[config.mk]
export PLATFORM = ihp-sg13g2
export DESIGN_NAME = bus_master
export DESIGN_NICKNAME = d
export VERILOG_FILES = /design/src/rtl/bus_master_pkg.sv /design/src/rtl/bus_master.sv
export SDC_FILE = /design/constraint.sdc
export NUM_CORES = 1
export LEC_CHECK = 0
export BUFFER_PORTS_ARGS = -buffer_cell sg13g2_buf_2
export CELL_PAD_IN_SITES_DETAIL_PLACEMENT = 0
export CELL_PAD_IN_SITES_GLOBAL_PLACEMENT = 1
export CORE_MARGIN = 24
export CORE_UTILIZATION = 42
export CTS_BUF_LIST = sg13g2_buf_4 sg13g2_buf_8 sg13g2_buf_16
export DETAILED_ROUTE_END_ITERATION = 7
export HOLD_SLACK_MARGIN = 0.12
export PLACE_DENSITY_LB_ADDON = 0.1
export SLEW_MARGIN = 20
export SYNTH_ARGS = -nofsm -noshare
export SYNTH_HDL_FRONTEND = slang
export SYNTH_SLANG_ARGS = --single-unit
[constraint.sdc]
create_clock -name clk -period 1.6 [get_ports clk]
set_clock_uncertainty 0.1 [all_clocks]
set_input_delay 0.16 -clock clk [delete_from_list [all_inputs] [get_ports clk]]
set_output_delay 0.16 -clock clk [all_outputs]
set_load 0.005 [all_outputs]
[src/rtl/bus_master_pkg.sv]
// Shared definitions for the bus_master burst initiator.
//   - bus width defaults for the 8-bit CPU-side memory bus
//   - burst length encoding (cmd_len holds beats minus one)
//   - FSM state encoding, also exported on the state_dbg port
package bus_master_pkg;

    localparam int BUS_ADDR_W = 8;
    localparam int BUS_DATA_W = 8;
    localparam int LEN_W      = 8;

    // Number of beats in a burst is cmd_len + LEN_OFFSET (0..255 -> 1..256).
    localparam int LEN_OFFSET = 1;

    typedef enum logic [1:0] {
        ST_IDLE     = 2'd0,
        ST_WR       = 2'd1,
        ST_RD_ISSUE = 2'd2,
        ST_RD_OUT   = 2'd3
    } state_t;

    // True when the beat being handled is the final beat of the burst.
    function automatic logic is_last_beat(input logic [LEN_W-1:0] remaining);
        return remaining == '0;
    endfunction

endpackage

[src/rtl/bus_master.sv]
// bus_master: burst initiator for the 8-bit CPU-side memory bus.
//
// Accepts a burst command (direction, start address, beats-minus-one), then
// issues one single-cycle wr_en or rd_en strobe per beat, moving data in from
// the write stream or out to the read stream.
//
// Ports:
//   clk, reset              clock; asynchronous active-high reset
//   cmd_valid/cmd_ready     command handshake; cmd_write, cmd_addr, cmd_len
//   wdata/wvalid/wready     write stream into the master
//   rdata/rvalid/rready     read stream out of the master
//   done                    one-cycle pulse at burst completion
//   busy                    high whenever the FSM is not idle
//   addr/dout/din           bus address, write data, read data (din is
//                           combinational from the slave)
//   wr_en/rd_en             bus strobes, never high together
//   state_dbg               current FSM state (bus_master_pkg::state_t)
//
// Handshake rule for all three streams: a transfer happens on the rising
// edge where both valid and ready are high; valid never waits on ready, and
// the producer holds its payload stable while valid is high and ready is low.
module bus_master
    import bus_master_pkg::*;
#(
    parameter int ADDR_W = BUS_ADDR_W,
    parameter int DATA_W = BUS_DATA_W
) (
    input  logic              clk,
    input  logic              reset,
    input  logic              cmd_valid,
    output logic              cmd_ready,
    input  logic              cmd_write,
    input  logic [ADDR_W-1:0] cmd_addr,
    input  logic [LEN_W-1:0]  cmd_len,
    input  logic [DATA_W-1:0] wdata,
    input  logic              wvalid,
    output logic              wready,
    output logic [DATA_W-1:0] rdata,
    output logic              rvalid,
    input  logic              rready,
    output logic              done,
    output logic              busy,
    output logic [ADDR_W-1:0] addr,
    output logic [DATA_W-1:0] dout,
    input  logic [DATA_W-1:0] din,
    output logic              wr_en,
    output logic              rd_en,
    output logic [1:0]        state_dbg
);

    localparam logic [ADDR_W-1:0] ADDR_ONE = {{(ADDR_W-1){1'b0}}, 1'b1};
    localparam logic [LEN_W-1:0]  LEN_ONE  = {{(LEN_W-1){1'b0}}, 1'b1};

    state_t             state;
    logic [ADDR_W-1:0]  cur_addr;
    logic [LEN_W-1:0]   remaining;

    assign cmd_ready = (state == ST_IDLE);
    assign wready    = (state == ST_WR);
    assign busy      = (state != ST_IDLE);
    assign state_dbg = state;

    always_ff @(posedge clk or posedge reset) begin
        if (reset) begin
            state     <= ST_IDLE;
            cur_addr  <= '0;
            remaining <= '0;
            addr      <= '0;
            dout      <= '0;
            rdata     <= '0;
            rvalid    <= 1'b0;
            wr_en     <= 1'b0;
            rd_en     <= 1'b0;
            done      <= 1'b0;
        end else begin
            // Strobes and done are single-cycle unless re-asserted below.
            wr_en <= 1'b0;
            rd_en <= 1'b0;
            done  <= 1'b0;

            case (state)
                ST_IDLE: begin
                    if (cmd_valid) begin
                        cur_addr  <= cmd_addr;
                        remaining <= cmd_len;
                        if (cmd_write) begin
                            state <= ST_WR;
                        end else begin
                            // First read strobe goes out in the cycle right
                            // after acceptance.
                            state <= ST_RD_ISSUE;
                            addr  <= cmd_addr;
                            rd_en <= 1'b1;
                        end
                    end
                end

                ST_WR: begin
                    if (wvalid) begin
                        wr_en    <= 1'b1;
                        addr     <= cur_addr;
                        dout     <= wdata;
                        cur_addr <= cur_addr + ADDR_ONE;
                        if (is_last_beat(remaining)) begin
                            // done lands in the same cycle as the final wr_en.
                            state <= ST_IDLE;
                            done  <= 1'b1;
                        end else begin
                            remaining <= remaining - LEN_ONE;
                        end
                    end
                end

                ST_RD_ISSUE: begin
                    // din is valid during the rd_en cycle; capture it here.
                    rdata  <= din;
                    rvalid <= 1'b1;
                    state  <= ST_RD_OUT;
                end

                ST_RD_OUT: begin
                    if (rready) begin
                        rvalid   <= 1'b0;
                        cur_addr <= cur_addr + ADDR_ONE;
                        if (is_last_beat(remaining)) begin
                            state <= ST_IDLE;
                            done  <= 1'b1;
                        end else begin
                            remaining <= remaining - LEN_ONE;
                            state     <= ST_RD_ISSUE;
                            addr      <= cur_addr + ADDR_ONE;
                            rd_en     <= 1'b1;
                        end
                    end
                end

                default: state <= ST_IDLE;
            endcase
        end
    end

endmodule

[ihp-sg13g2_excerpts/config.mk]
# Excerpt of ihp-sg13g2/config.mk
# The design's config.mk overrides what is set with ?=.
export DONT_USE_CELLS += \
sg13g2_lgcp_1 \
sg13g2_sighold \
sg13g2_slgcp_1 \
sg13g2_dfrbp_2
export IO_PLACER_V ?= Metal2
export IO_PLACER_H ?= Metal3
export CORE_MARGIN ?= 17.5
export PLACE_DENSITY ?= 0.65
export MIN_ROUTING_LAYER    ?= Metal2
export MAX_ROUTING_LAYER    ?= Metal5
[ihp-sg13g2_excerpts/tech.lef]
# Excerpt of ihp-sg13g2/lef/sg13g2_tech.lef
LAYER Metal1
  TYPE ROUTING ;
  DIRECTION HORIZONTAL ;
  PITCH 0.42 ;
  WIDTH 0.16 ;
END Metal1
LAYER Metal2
  TYPE ROUTING ;
  DIRECTION VERTICAL ;
  PITCH 0.48 ;
  WIDTH 0.20 ;
END Metal2
LAYER Metal3
  TYPE ROUTING ;
  DIRECTION HORIZONTAL ;
  PITCH 0.42 ;
  WIDTH 0.20 ;
END Metal3
LAYER Metal4
  TYPE ROUTING ;
  DIRECTION VERTICAL ;
  PITCH 0.48 ;
  WIDTH 0.20 ;
END Metal4
LAYER Metal5
  TYPE ROUTING ;
  DIRECTION HORIZONTAL ;
  PITCH 0.42 ;
  WIDTH 0.20 ;
END Metal5
# Excerpt of ihp-sg13g2/lef/sg13g2_stdcell.lef
SITE CoreSite
  CLASS CORE ;
  SIZE 0.48 BY 3.78 ;
END CoreSite
[ihp-sg13g2_excerpts/setRC.tcl]
# Excerpt of ihp-sg13g2/setRC.tcl
# Resistance in kohm and capacitance in pF, per um of wire. Final timing uses extracted values instead.
set_layer_rc -layer Metal2 -resistance 2.53519E-03 -capacitance 1.69121E-04
set_layer_rc -layer Metal3 -resistance 1.54329E-03 -capacitance 1.82832E-04
set_layer_rc -layer Metal4 -resistance 6.31424E-04 -capacitance 1.66454E-04
set_layer_rc -layer Metal5 -resistance 6.84051E-04 -capacitance 8.57431E-05
set_wire_rc -signal -resistance 2.07259E-03 -capacitance 1.73072E-04
set_wire_rc -clock -resistance 2.48603E-03 -capacitance 1.44812E-04
[ihp-sg13g2_excerpts/cells.lib]
/* Parts of the Liberty data used for synthesis and timing (excerpt, values as in the source).
   Cells: for some kinds of gate, the type with the most instances after synthesis of run 1. Some
   cells of the worst setup path after layout of run 1 are included. Some of that path's arcs have
   their delay table, in full. Further tables are examples, with their first few index points only.
   Everything else is left out. */
/* ihp-sg13g2/lib/sg13g2_stdcell_typ_1p20V_25C.lib */
library (sg13g2_stdcell_typ_1p20V_25C) {
  delay_model : table_lookup;
  capacitive_load_unit (1,pf);
  leakage_power_unit : "1pW";
  time_unit : "1ns";
  voltage_unit : "1V";
  nom_temperature : 25;
  nom_voltage : 1.2;
  operating_conditions (sg13g2_stdcell_typ_1p20V_25C) {
    process : 1;
    temperature : 25;
    voltage : 1.2;
  }
  power_lut_template (POWER_7x7ds1) {
    variable_1 : input_transition_time;
    variable_2 : total_output_net_capacitance;
  }
  lu_table_template (TIMING_DELAY_7x7ds1) {
    variable_1 : input_net_transition;
    variable_2 : total_output_net_capacitance;
  }
  power_lut_template (passive_POWER_7x1ds1) {
    variable_1 : input_transition_time;
  }
  cell (sg13g2_a21oi_1) {
    area : 9.072;
    cell_leakage_power : 114.477;
    pin (Y) {
      direction : "output";
      function : "!((A1*A2)+B1)";
      max_capacitance : 0.3;
    }
    pin (A1) {
      direction : "input";
      capacitance : 0.00301392;
    }
    pin (A2) {
      direction : "input";
      capacitance : 0.00304949;
    }
    pin (B1) {
      direction : "input";
      capacitance : 0.00287829;
    }
  }
  cell (sg13g2_dfrbpq_1) {
    area : 48.9888;
    cell_leakage_power : 510.516;
    pin (Q) {
      direction : "output";
      function : "IQ";
      max_capacitance : 0.3;
    }
    pin (CLK) {
      direction : "input";
      capacitance : 0.00276968;
      internal_power () {
        rise_power (passive_POWER_7x1ds1) {
          index_1 ("0.0186, 0.0966");
          values ( \
            "0.0110468, 0.0106605" \
          );
        }
      }
    }
    pin (D) {
      direction : "input";
      capacitance : 0.00141962;
    }
    pin (RESET_B) {
      direction : "input";
      capacitance : 0.00508666;
    }
    ff (IQ,IQN) {
      clear : "RESET_B'";
      clocked_on : "CLK";
      next_state : "D";
    }
  }
  cell (sg13g2_dlygate4sd3_1) {
    area : 16.3296;
    pin (X) {
      direction : "output";
      function : "A";
      max_capacitance : 0.3;
      timing () {
        related_pin : "A";
        timing_sense : positive_unate;
        timing_type : combinational;
        cell_fall (TIMING_DELAY_7x7ds1) {
          index_1 ("0.0186, 0.0966, 0.174, 0.3294, 0.6408, 1.263, 2.5074");
          index_2 ("0.001, 0.0234, 0.039, 0.0648, 0.108, 0.18, 0.3");
          values ( \
            "0.35893, 0.437052, 0.476526, 0.536837, 0.634141, 0.794506, 1.061", \
            "0.402075, 0.480173, 0.51913, 0.579847, 0.677245, 0.837373, 1.10383", \
            "0.438218, 0.516379, 0.555918, 0.616099, 0.71346, 0.873871, 1.14025", \
            "0.499116, 0.577275, 0.61644, 0.677031, 0.774362, 0.93469, 1.20117", \
            "0.593103, 0.671387, 0.710501, 0.770994, 0.868489, 1.02876, 1.29527", \
            "0.727564, 0.805561, 0.84478, 0.905353, 1.00285, 1.16316, 1.42966", \
            "0.90967, 0.988401, 1.02775, 1.08858, 1.18601, 1.34632, 1.61288" \
          );
        }
      }
    }
    pin (A) {
      direction : "input";
      capacitance : 0.00150175;
    }
  }
  cell (sg13g2_mux2_1) {
    area : 18.144;
    cell_leakage_power : 246.339;
    pin (X) {
      direction : "output";
      function : "(!S*A0)+(S*A1)";
      max_capacitance : 0.3;
      internal_power () {
        related_pin : "S";
        rise_power (POWER_7x7ds1) {
          index_1 ("0.0186, 0.0966, 0.174");
          index_2 ("0.001, 0.0234");
          values ( \
            "0.00907677, 0.00945737", \
            "0.00898543, 0.00934673", \
            "0.00895423, 0.00924473" \
          );
        }
      }
    }
    pin (A0) {
      direction : "input";
      capacitance : 0.00278055;
    }
    pin (A1) {
      direction : "input";
      capacitance : 0.00288461;
    }
    pin (S) {
      direction : "input";
      capacitance : 0.00505031;
    }
  }
  cell (sg13g2_nor2_1) {
    area : 7.2576;
    pin (Y) {
      direction : "output";
      function : "!(A+B)";
      max_capacitance : 0.3;
      timing () {
        related_pin : "B";
        timing_sense : negative_unate;
        timing_type : combinational;
        cell_rise (TIMING_DELAY_7x7ds1) {
          index_1 ("0.0186, 0.0966, 0.174, 0.3294, 0.6408, 1.263, 2.5074");
          index_2 ("0.001, 0.0234, 0.039, 0.0648, 0.108, 0.18, 0.3");
          values ( \
            "0.0354437, 0.167884, 0.257977, 0.406183, 0.654438, 1.06774, 1.75696", \
            "0.0583183, 0.203188, 0.293381, 0.442158, 0.690831, 1.10461, 1.79402", \
            "0.0706742, 0.236449, 0.327929, 0.476635, 0.725244, 1.14, 1.82824", \
            "0.0875366, 0.294866, 0.395804, 0.54924, 0.798443, 1.21217, 1.90141", \
            "0.110238, 0.382659, 0.507416, 0.682432, 0.944948, 1.36212, 2.05097", \
            "0.139966, 0.503209, 0.664244, 0.885028, 1.19355, 1.64636, 2.34522", \
            "0.178398, 0.659607, 0.878351, 1.16965, 1.5666, 2.11326, 2.89652" \
          );
        }
      }
    }
    pin (A) {
      direction : "input";
      capacitance : 0.00304068;
    }
    pin (B) {
      direction : "input";
      capacitance : 0.00291906;
    }
  }
  cell (sg13g2_o21ai_1) {
    area : 9.072;
    cell_leakage_power : 126.64;
    pin (Y) {
      direction : "output";
      function : "!((A1+A2)*B1)";
      max_capacitance : 0.3;
    }
    pin (A1) {
      direction : "input";
      capacitance : 0.00337155;
    }
    pin (A2) {
      direction : "input";
      capacitance : 0.0033406;
    }
    pin (B1) {
      direction : "input";
      capacitance : 0.00320963;
    }
  }
}
# --- Cells and area after synthesis of run 1, for the excerpt's cell types ---
synth_cell_usage:
  columns: ["cell", "n", "total_area_um2"]
  rows:
  - ["dfrbpq_1", 46, 2253.5]
  - ["mux2_1", 27, 489.9]
  - ["o21ai_1", 24, 217.7]
  - ["a21oi_1", 22, 199.6]
  - ["nor2_1", 13, 94.3]
  - ["other types (26)", 109, 1150.0]
  - ["total", 241, 4405.1]

# --- Cell delays on the worst setup path of the routed design of run 1 ---
# Extracted parasitics: loads include the wires, and delays are computed at the effective capacitance, not at the whole load.
layout_launch:
  path_kind: "register -> register"
  launch_clock_arrival_ns: 0.2292
layout_path_arcs:
  columns: ["cell", "arc", "edges", "input_wire_delay_ns", "in_slew_ns", "fanout", "load_cap_pF", "cell_delay_ns"]
  rows:
  - ["dfrbpq_1", "CLK -> Q", "rise -> rise", 0.0000, 0.0433, 7, 0.0282, 0.2468]
  - ["buf_1", "A -> X", "rise -> rise", 0.0004, 0.1201, 5, 0.0191, 0.1430]
  - ["inv_1", "A -> Y", "rise -> fall", 0.0001, 0.0865, 4, 0.0177, 0.0927]
  - ["nor2_1", "B -> Y", "fall -> rise", 0.0001, 0.0743, 3, 0.0134, 0.1302]
  - ["nand2_1", "B -> Y", "rise -> fall", 0.0001, 0.1307, 2, 0.0085, 0.1036]
  - ["mux2_1", "S -> X", "fall -> fall", 0.0001, 0.0692, 1, 0.0022, 0.1317]
  - ["dlygate4sd3_1", "A -> X", "fall -> fall", 0.0000, 0.0335, 1, 0.0024, 0.3720]
layout_capture:
  arrival_time_ns: 1.4499
  t_required_ns: 1.6214
  path_slack_ns: 0.1715

==> impl_metrics.py, run 1 <==
metrics = {
    "worst_setup_path": {
        "cp.required_ns": 1.62,
        "start_kind": "flip-flop",
        "slowest_stage": "dlygate4sd3_1",
        "crit_chain": "buf_1, inv_1, nor2_1, nand2_1, mux2_1, dlygate4sd3_1",
        "r2r_slack_ns": 0.17,
        "crit_fanout": 7,
        "r2r_start": "state_dbg[0]$_DFFE_PP0P_",
        "worstSetupPathType": "flip-flop to flip-flop",
        "critical_path.max_stage_delay_ns": 0.37,
        "worstReg2RegEnd": "dout[6]$_DFFE_PP0P_",
        "r2r_cells": 6,
        "arrival_ns": 1.45,
        "endpoint_kind": "flip-flop",
    },
    "route": {
        "top_layer_used": "Metal4",
        "drt-total-wl_mm": 9.28,
        "drt-vias-per-instance": 5.62,
        "wl_metal4_um": 80,
        "drcViolationCount": 0,
        "num_vias": 2080,
        "dr.pass1.iters": 4,
        "drt-initial-drc-count": 75,
        "wl_per_cell_um": 25.1,
        "wl_metal3_mm": 4.33,
        "ant_nets": 0,
        "drt-metal2-wl_mm": 4.87,
    },
    "timing": {
        "setup_viol": 0,
        "max_freq_mhz": 700,
        "hold_viol_final": 0,
        "drv_fanout": 0,
        "rsz0062_at_grt": "false",
        "period_share_pct": 89.3,
        "post-route-min-period_ns": 1.43,
        "worst_slew_pin_slew_ns": 0.285,
        "drv_slew": 0,
        "slew-limit-headroom_pct": 88.6,
        "tns_ns": 0,
    },
    "flow_run": {
        "maxCapViolCount": 0,
    },
    "status": {
        "run_status": "completed",
    },
    "yosys": {
        "netlist-cell-type-count": 31,
        "syn_inst": 241,
        "synthTopCellsByArea": "dfrbpq_1, mux2_1, o21ai_1, a21oi_1, buf_8",
        "yosysSeqAreaShare_pct": 51.2,
        "yosysTopAreaCellShare_pct": 51.2,
        "ys_seq_elements": 46,
        "yosys.area.top_type": "dfrbpq_1",
        "synth_area_sq_um": 4410,
        "syn_avg_cell_area_sq_um": 18.3,
        "syn-num-nets": 279,
        "yosys_warnings": 1,
    },
    "die": {
        "row_count": 26,
        "die-area_sq_um": 22600,
        "die_y_um": 150,
        "core_area_sq_um": 10000,
        "fp.dieW_um": 150,
        "initial_core_util_pct": 43.8,
        "tap_cells": 0,
        "io_pins": 71,
    },
    "placed_design": {
        "dp.cells": 321,
        "gp_congestion": 0.504,
        "place_hpwl_mm": 7.01,
        "numPortBuffers": 70,
    },
    "cts": {
        "cts-htree-levels": 3,
        "cts_setup_buffers": 0,
        "clk_latency_ns": 0.23,
        "cts_buffers": 9,
        "cts_tree": "done",
        "ctsHoldBuffers": 38,
        "clk_path_buf_depth": 2,
        "cts_resized": 0,
        "cts-root-buf": "buf_4",
        "clkTransAtPathRegs_ns": 0.05,
        "cts_sinks": 46,
    },
    "power_and_ir_drop": {
        "power_mw": 4.45,
        "power_density_nw_per_um2": 770,
        "clockPowerShare_pct": 10.5,
        "switching_power_mw": 1.15,
        "ir_drop_uv": 4150,
        "p_leak_nw": 307,
        "combPwrFrac_pct": 33.3,
        "swShare_pct": 25.9,
        "p_int_mw": 3.30,
        "pwr-share-seq_pct": 56.2,
    },
    "final_layout": {
        "fillCellCount": 542,
        "area_delta_synth_final_pct": 31.3,
        "drive_gt1_share_pct": 24.6,
        "utilization_pct": 57.6,
        "nets": 408,
        "final_common_cell": "buf_2",
        "mostFrequentLayoutCells": "buf_2, dfrbpq_1, dlygate4sd3_1",
        "final_cells": 370,
        "num_antenna_cells": 0,
    },
    "worst_hold_path": {
        "hp-class": "flip-flop to flip-flop",
        "hold_depth": 2,
        "min_from": "rvalid$_DFFE_PP0P_",
        "min_to": "rvalid$_DFFE_PP0P_",
    },
    "global_routing": {
        "antenna_found_initial": 0,
        "grt_max_degree": 9,
        "grt_pass1_vias": 2222,
        "track_usage_pct": 5.66,
        "grt.overflow.total": 0,
        "grt_pass1_wl_mm": 14.1,
    },
}
worst max-delay path by stage:
| stage | from | to | slack, ns | cells past startpoint |
|---|---|---|---|---|
| CTS | state_dbg[0]$_DFFE_PP0P_ | dout[6]$_DFFE_PP0P_ | 0.17 | 6 |
| finish | state_dbg[0]$_DFFE_PP0P_ | dout[6]$_DFFE_PP0P_ | 0.17 | 6 |
| global placement | state_dbg[1]$_DFFE_PP0P_ | addr[7]$_DFFE_PP0P_ | 0.30 | 6 |
| floorplan | reset | addr[0]$_DFFE_PP0P_ | 0.33 | 1 |
| detailed placement | state_dbg[1]$_DFFE_PP0P_ | cur_addr[4]$_DFFE_PP0P_ | 0.29 | 7 |
| global route | state_dbg[0]$_DFFE_PP0P_ | dout[6]$_DFFE_PP0P_ | 0.06 | 6 |
power groups by stage:
stage          clock (mW)  combinational [mW]  sequential [mW]
6_report            0.466                1.48             2.50
5_1_grt             0.528                1.65             2.55
4_1_cts             0.476                1.50             2.50
3_5_place_dp            0                1.42             2.52
3_3_place_gp            0                1.41             2.52
2_1_floorplan           0                1.05             2.47
kinds of logic (layout without fill, tap and decap cells):
| logic type | after synthesis | in the layout | synth area share [%] |
|---|---|---|---|
| compound gates | 60 | 60 | 13.3 |
| flops | 46 | 46 | 51.2 |
| buf+inv | 29 | 158 | 6.63 |
| simple gates | 72 | 72 | 15.5 |
| mux | 27 | 27 | 11.1 |
| xor+xnor | 7 | 7 | 2.31 |
stage by stage:
step           setup WS [ns]  hold WS [ns]  instance area, sq um
4_1_cts                0.175         0.195                  5780
6_report               0.171         0.194                  5780
5_1_grt               0.0590         0.210                  5780
2_1_floorplan          0.329         0.141                  4410
3_3_place_gp           0.302         0.177                  5020
3_5_place_dp           0.291         0.183                  5020
synth_stat cells (all sizes together):
cell	n
nand2	14
nand3	9
xor2	5
nor4	3
a21oi	24
a22oi	8
a221oi	1
or2	1
dfrbpq	46
or3	2
nand2b	13
nor2	13
a21o	3
nor2b	1
mux2	27
nand4	3
buf	16
and4	1
and2	4
xnor2	2
nor3	3
and3	4
inv	13
o21ai	24
or4	1
state kept, by name (all words and copies together), names as in the netlist:
signal / cells
addr: 8
cur_addr: 8
done: 1
dout: 8
rd_en: 1
rdata: 8
remaining: 8
rvalid: 1
state_dbg: 2
wr_en: 1
worst max-delay path, delay by kind of cell (launching register included):
family / cells / cell delay [ns]
multiplexers: 1 / 0.13
buffers and inverters: 3 / 0.60
flip-flops: 1 / 0.25
AND/OR/NAND/NOR: 2 / 0.23
per-layer routing:
metal	vias up	GRT usage, %
Metal5	-	0
Metal3	10	9.20
Metal2	937	14.0
Metal1	1133	-
Metal4	0	0
layout make-up:
class | count | area [sq um] | share of cell area [%]
sequential | 46 | 2250 | 39.0
clock inverter | 2 | 10.9 | 0.188
multi-input combinational | 166 | 1860 | 32.2
inverter | 13 | 70.8 | 1.22
timing repair buffer | 134 | 1460 | 25.2
clock buffer | 9 | 131 | 2.26
Note: power is estimated with default switching activity, not from simulation.
==> run 2: changes to the inputs <==
--- a/config.mk
+++ b/config.mk
@@ -13,6 +13,7 @@
 export CTS_BUF_LIST = sg13g2_buf_4 sg13g2_buf_8 sg13g2_buf_16
 export DETAILED_ROUTE_END_ITERATION = 7
 export HOLD_SLACK_MARGIN = 0.12
+export MAX_ROUTING_LAYER = Metal4
 export PLACE_DENSITY_LB_ADDON = 0.1
 export SLEW_MARGIN = 20
 export SYNTH_ARGS = -nofsm -noshare
==> run 2 against run 1 <==
  * Global-route usage increased by 2.2 points
  * Worst setup slack worse by 0.0093 ns
  * Critical path type unchanged
  * Utilization did not move
  * Worst hold slack barely moved
  * Highest routed layer unchanged
  * Sequential share of layout area unchanged
  * Sequential power about the same
==> impl_metrics.py, run 2 (same netlist as run 1, synthesis figures left out) <==
metrics = {
    "route": {
        "ant_nets": 0,
        "dr.pass1.iters": 4,
        "wl_metal4_um": 35,
        "num_vias": 2072,
        "drt-initial-drc-count": 77,
        "drt-vias-per-instance": 5.60,
        "wl_per_cell_um": 25.0,
        "drt-metal2-wl_mm": 4.94,
        "wl_metal3_mm": 4.28,
        "drt-total-wl_mm": 9.26,
        "drcViolationCount": 0,
    },
    "worst_setup_path": {
        "start_kind": "flip-flop",
        "r2r_cells": 6,
        "worstReg2RegEnd": "dout[6]$_DFFE_PP0P_",
        "worstSetupPathType": "flip-flop to flip-flop",
        "crit_fanout": 7,
        "r2r_start": "state_dbg[0]$_DFFE_PP0P_",
        "cp.required_ns": 1.62,
        "r2r_slack_ns": 0.16,
        "arrival_ns": 1.46,
        "endpoint_kind": "flip-flop",
    },
    "placed_design": {
        "dp.cells": 321,
        "place_hpwl_mm": 7.01,
        "numPortBuffers": 70,
        "dp_slack_ns": 0.291,
        "gp_congestion": 0.624,
    },
    "timing": {
        "post-route-min-period_ns": 1.44,
        "max_freq_mhz": 695,
        "drv_fanout": 0,
        "period_share_pct": 89.9,
        "tns_ns": 0,
        "rsz0062_at_grt": "false",
        "setup_viol": 0,
        "hold_viol_final": 0,
        "worst_slew_pin_slew_ns": 0.288,
        "drv_slew": 0,
        "fin_ws_ns": 0.162,
        "slew-limit-headroom_pct": 88.5,
    },
    "final_layout": {
        "final_common_cell": "buf_2",
        "mostFrequentLayoutCells": "buf_2, dfrbpq_1, dlygate4sd3_1",
        "nets": 408,
        "num_antenna_cells": 0,
        "final_cells": 370,
        "area_delta_synth_final_pct": 31.3,
        "drive_gt1_share_pct": 24.6,
    },
    "cts": {
        "cts-htree-levels": 3,
        "cts-root-buf": "buf_4",
        "cts_sinks": 46,
        "clk_path_buf_depth": 2,
        "clk_latency_ns": 0.23,
        "cts_buffers": 9,
        "clkTransAtPathRegs_ns": 0.05,
        "cts_tree": "done",
    },
    "power_and_ir_drop": {
        "ir_drop_uv": 4150,
        "p_leak_nw": 307,
        "power_mw": 4.45,
        "power_density_nw_per_um2": 769,
    },
    "worst_hold_path": {
        "hold_depth": 2,
        "min_to": "rvalid$_DFFE_PP0P_",
        "min_from": "rvalid$_DFFE_PP0P_",
        "hp-class": "flip-flop to flip-flop",
    },
    "global_routing": {
        "grt_max_degree": 9,
        "grt.overflow.total": 0,
        "antenna_found_initial": 0,
        "track_usage_pct": 7.87,
        "grt_pass1_vias": 2237,
        "grt_pass1_wl_mm": 14.2,
    },
    "die": {
        "die_y_um": 150,
        "row_count": 26,
        "io_pins": 71,
        "fp.dieW_um": 150,
        "die-area_sq_um": 22600,
        "core_area_sq_um": 10000,
        "initial_core_util_pct": 43.8,
        "tap_cells": 0,
    },
    "status": {
        "run_status": "completed",
    },
    "flow_run": {
        "maxCapViolCount": 0,
    },
}
run 2: cell counts in the layout (fill, tap and decap cells not counted):
No cell type changed its count.
run 2: where the power goes:
part / switching, mW / total (mW) / internal, mW
Sequential: 0.245 / 2.50 / 2.26
Clock: 0.253 / 0.464 / 0.211
Combinational: 0.652 / 1.48 / 0.831
run 2: timing repair:
item / 4_1_cts / 5_1_grt
endpoints found under the hold margin: 43 / 0
gates resized for setup: 0 / 0
setup buffers: 0 / 0
hold buffers: 38 / 0
run 2: layer usage:
metal   global-route usage, %  vias up  part of all wire, %
Metal1                      -     1132                    -
Metal2                   14.1      924                   53
Metal3                   9.14       16                   46
Metal4                      0        0                 0.38
Metal5                      -        -                    0
run 2: cell type report:
type	instances	area [sq um]
fillers	542	4260
flip-flops and latches	46	2250
multi-input cells	166	1860
repair buffers	134	1460
clock buffers	9	131
inverters	13	70.8
clock inverters	2	10.9
run 2: worst max-delay path by stage:
stage / start / endpoint / slack (ns) / depth (start not counted)
6_report: state_dbg[0]$_DFFE_PP0P_ / dout[6]$_DFFE_PP0P_ / 0.16 / 6
5_1_grt: state_dbg[0]$_DFFE_PP0P_ / dout[6]$_DFFE_PP0P_ / 0.06 / 6
4_1_cts: state_dbg[0]$_DFFE_PP0P_ / dout[6]$_DFFE_PP0P_ / 0.17 / 6
3_5_place_dp: state_dbg[1]$_DFFE_PP0P_ / cur_addr[4]$_DFFE_PP0P_ / 0.29 / 7
3_3_place_gp: state_dbg[1]$_DFFE_PP0P_ / addr[7]$_DFFE_PP0P_ / 0.30 / 6
2_1_floorplan: reset / addr[0]$_DFFE_PP0P_ / 0.33 / 1
run 2: critical path, stage by stage (launching register included):
cell and delay [ns]:
dfrbpq_1 0.25, buf_1 0.14, inv_1 0.10, nor2_1 0.13, nand2_1 0.10, mux2_1 0.13
dlygate4sd3_1 0.37
run 2: metrics by stage:
step / hold slack, ns / area (sq um) / utilization (%)
after floorplan: 0.141 / 4410 / -
after global placement: 0.177 / 5020 / 50.0
after detailed placement: 0.183 / 5020 / 50.0
after CTS: 0.195 / 5780 / 57.6
after global routing: 0.210 / 5780 / 57.6
final: 0.194 / 5780 / 57.6
==> run 3: changes to the inputs <==
--- a/config.mk
+++ b/config.mk
@@ -9,7 +9,7 @@
 export CELL_PAD_IN_SITES_DETAIL_PLACEMENT = 0
 export CELL_PAD_IN_SITES_GLOBAL_PLACEMENT = 1
 export CORE_MARGIN = 24
-export CORE_UTILIZATION = 42
+export CORE_UTILIZATION = 46
 export CTS_BUF_LIST = sg13g2_buf_4 sg13g2_buf_8 sg13g2_buf_16
 export DETAILED_ROUTE_END_ITERATION = 7
 export HOLD_SLACK_MARGIN = 0.12
==> constraint.sdc (replaced) <==
create_clock -name clk -period 1.9 [get_ports clk]
set_clock_uncertainty 0.1 [all_clocks]
set_input_delay 0.19 -clock clk [delete_from_list [all_inputs] [get_ports clk]]
set_output_delay 0.19 -clock clk [all_outputs]
set_load 0.005 [all_outputs]
==> run 3 against run 2 <==
  * Clock-buffer cell count is the same
  * Cell area shrank 2.0%
  * Via count shrank 2.2%
  * Combinational power shrank 19%
  * Total power shrank 17%
  * Utilization grew 4.0 points
  * Register-to-register slack gained 0.28 ns
  * Worst hold slack lost 0.056 ns
  * Cell count shrank 2.7%
  * Critical endpoint is now state_dbg[1]$_DFFE_PP0P_
  * Largest power group unchanged
==> impl_metrics.py, run 3 (same netlist as run 1, synthesis figures left out) <==
metrics = {
    "timing": {
        "fin_ws_ns": 0.447,
        "tns_ns": 0,
        "rsz0062_at_grt": "false",
        "post-route-min-period_ns": 1.45,
        "setup_viol": 0,
        "drv_fanout": 0,
        "max_freq_mhz": 688,
        "timing.hold.ws_ns": 0.138,
        "slew-limit-headroom_pct": 90.5,
        "period_share_pct": 76.5,
        "drv_slew": 0,
        "worst_slew_pin_slew_ns": 0.238,
        "hold_viol_final": 0,
    },
    "final_layout": {
        "final_cells": 360,
        "area_delta_synth_final_pct": 28.7,
        "fillCellCount": 477,
        "nets": 398,
        "final_common_cell": "buf_2",
        "multi_input_area_sq_um": 1860,
        "final_area_sq_um": 5670,
        "utilization_pct": 61.6,
        "regArea_sq_um": 2250,
        "mostFrequentLayoutCells": "buf_2, dfrbpq_1, dlygate4sd3_1",
        "num_antenna_cells": 0,
        "drive_gt1_share_pct": 24.4,
    },
    "die": {
        "core_area_sq_um": 9210,
        "row_count": 25,
        "die_y_um": 146,
        "initial_core_util_pct": 47.8,
        "die-area_sq_um": 21300,
        "io_pins": 71,
        "tap_cells": 0,
        "fp.dieW_um": 146,
    },
    "global_routing": {
        "grt.overflow.total": 0,
        "track_usage_pct": 8.31,
        "grt_pass1_vias": 2190,
        "grt_max_degree": 9,
        "antenna_found_initial": 0,
        "grt_pass1_wl_mm": 14.3,
    },
    "flow_run": {
        "maxCapViolCount": 0,
    },
    "placed_design": {
        "numPortBuffers": 70,
        "dp.cells": 315,
        "placed_area_sq_um": 4970,
        "gp_congestion": 0.638,
        "dp_slack_ns": 0.444,
        "place_hpwl_mm": 6.84,
    },
    "worst_setup_path": {
        "arrival_ns": 1.46,
        "endpoint_kind": "flip-flop",
        "path_buf_inv": 1,
        "crit_chain": "nor4_2, and2_2, nand3_1, nand2_1, o21ai_1, dlygate4sd3_1",
        "crit_cells": 6,
        "slowest_stage": "dlygate4sd3_1",
        "crit_fanout": 7,
        "cpLargestDelayFamily": "simple AND/OR/NAND/NOR gates",
        "start_kind": "flip-flop",
        "cp.required_ns": 1.91,
        "critical_path.max_stage_delay_ns": 0.38,
        "r2r_cells": 6,
        "worstSetupPathType": "flip-flop to flip-flop",
    },
    "status": {
        "run_status": "completed",
    },
    "route": {
        "drt-initial-drc-count": 92,
        "drt-total-wl_mm": 8.98,
        "wl_per_cell_um": 24.9,
        "drt-vias-per-instance": 5.63,
        "drcViolationCount": 0,
        "ant_nets": 0,
        "num_vias": 2027,
        "dr.pass1.iters": 5,
    },
    "worst_hold_path": {
        "hp-class": "input port to flip-flop",
        "hold_depth": 4,
    },
    "cts": {
        "clk_latency_ns": 0.23,
        "cts_buffers": 9,
        "cts_tree": "done",
        "cts-root-buf": "buf_4",
        "cts_sinks": 46,
        "clkTransAtPathRegs_ns": 0.05,
        "cts-htree-levels": 3,
        "cts_setup_buffers": 0,
        "clk_path_buf_depth": 2,
    },
    "power_and_ir_drop": {
        "p_int_mw": 2.75,
        "switching_power_mw": 0.949,
        "pwr-share-seq_pct": 57.0,
        "power_mw": 3.70,
        "p_leak_nw": 260,
        "swShare_pct": 25.7,
        "combPwrFrac_pct": 32.6,
        "ir_drop_uv": 5180,
        "power_density_nw_per_um2": 652,
        "clockPowerShare_pct": 10.4,
    },
}
run 3: cell types whose count changed in the layout (fill, tap and decap cells not counted), sizes merged:
| cell | delta |
|---|---|
| buf | -6 |
| dlygate4sd3 | -4 |
run 3: worst paths after layout:
kind	start	end	slack [ns]
setup reg to reg	remaining[1]$_DFFE_PP0P_	state_dbg[1]$_DFFE_PP0P_	0.45
setup / recovery	remaining[1]$_DFFE_PP0P_	state_dbg[1]$_DFFE_PP0P_	0.45
min in group asynchronous	reset	rvalid$_DFFE_PP0P_	0.22
max in group asynchronous	reset	cur_addr[4]$_DFFE_PP0P_	1.03
hold reg to reg	rvalid$_DFFE_PP0P_	rvalid$_DFFE_PP0P_	0.19
hold / removal	wvalid	done$_DFF_PP0_	0.14
run 3: worst reg2reg max path, stage delays in order (launching register included):
cell	delay, ns
dfrbpq_1	0.24
nor4_2	0.23
and2_2	0.20
nand3_1	0.10
nand2_1	0.05
o21ai_1	0.05
dlygate4sd3_1	0.38
run 3: cell type report:
class                           count  share of cell area (%)
Clock buffer                        9                    2.30
Clock inverter                      2                   0.192
Inverter                           13                    1.25
Multi-Input combinational cell    166                    32.8
Sequential cell                    46                    39.7
Timing Repair Buffer              124                    23.7
run 3: power groups by stage:
stage,clock (mW),sequential (mW),combinational [mW]
floorplan,0,2.08,0.882
global route,0.435,2.16,1.35
CTS,0.394,2.11,1.22
finish,0.384,2.11,1.20
global placement,0,2.12,1.16
detailed placement,0,2.12,1.17
run 3: layer usage:
layer | GRT usage (%) | wire (um) | share of wire [%]
Metal2 | 15.6 | 5040 | 56
Metal3 | 9.11 | 3830 | 43
Metal4 | 0 | 111 | 1.2
Metal5 | - | 0 | 0
run 3: repair_timing:
action / 4_1_cts / 5_1_grt
hold endpoints to repair: 34 / 0
gates resized for setup: 0 / 0
hold buffers: 34 / 0
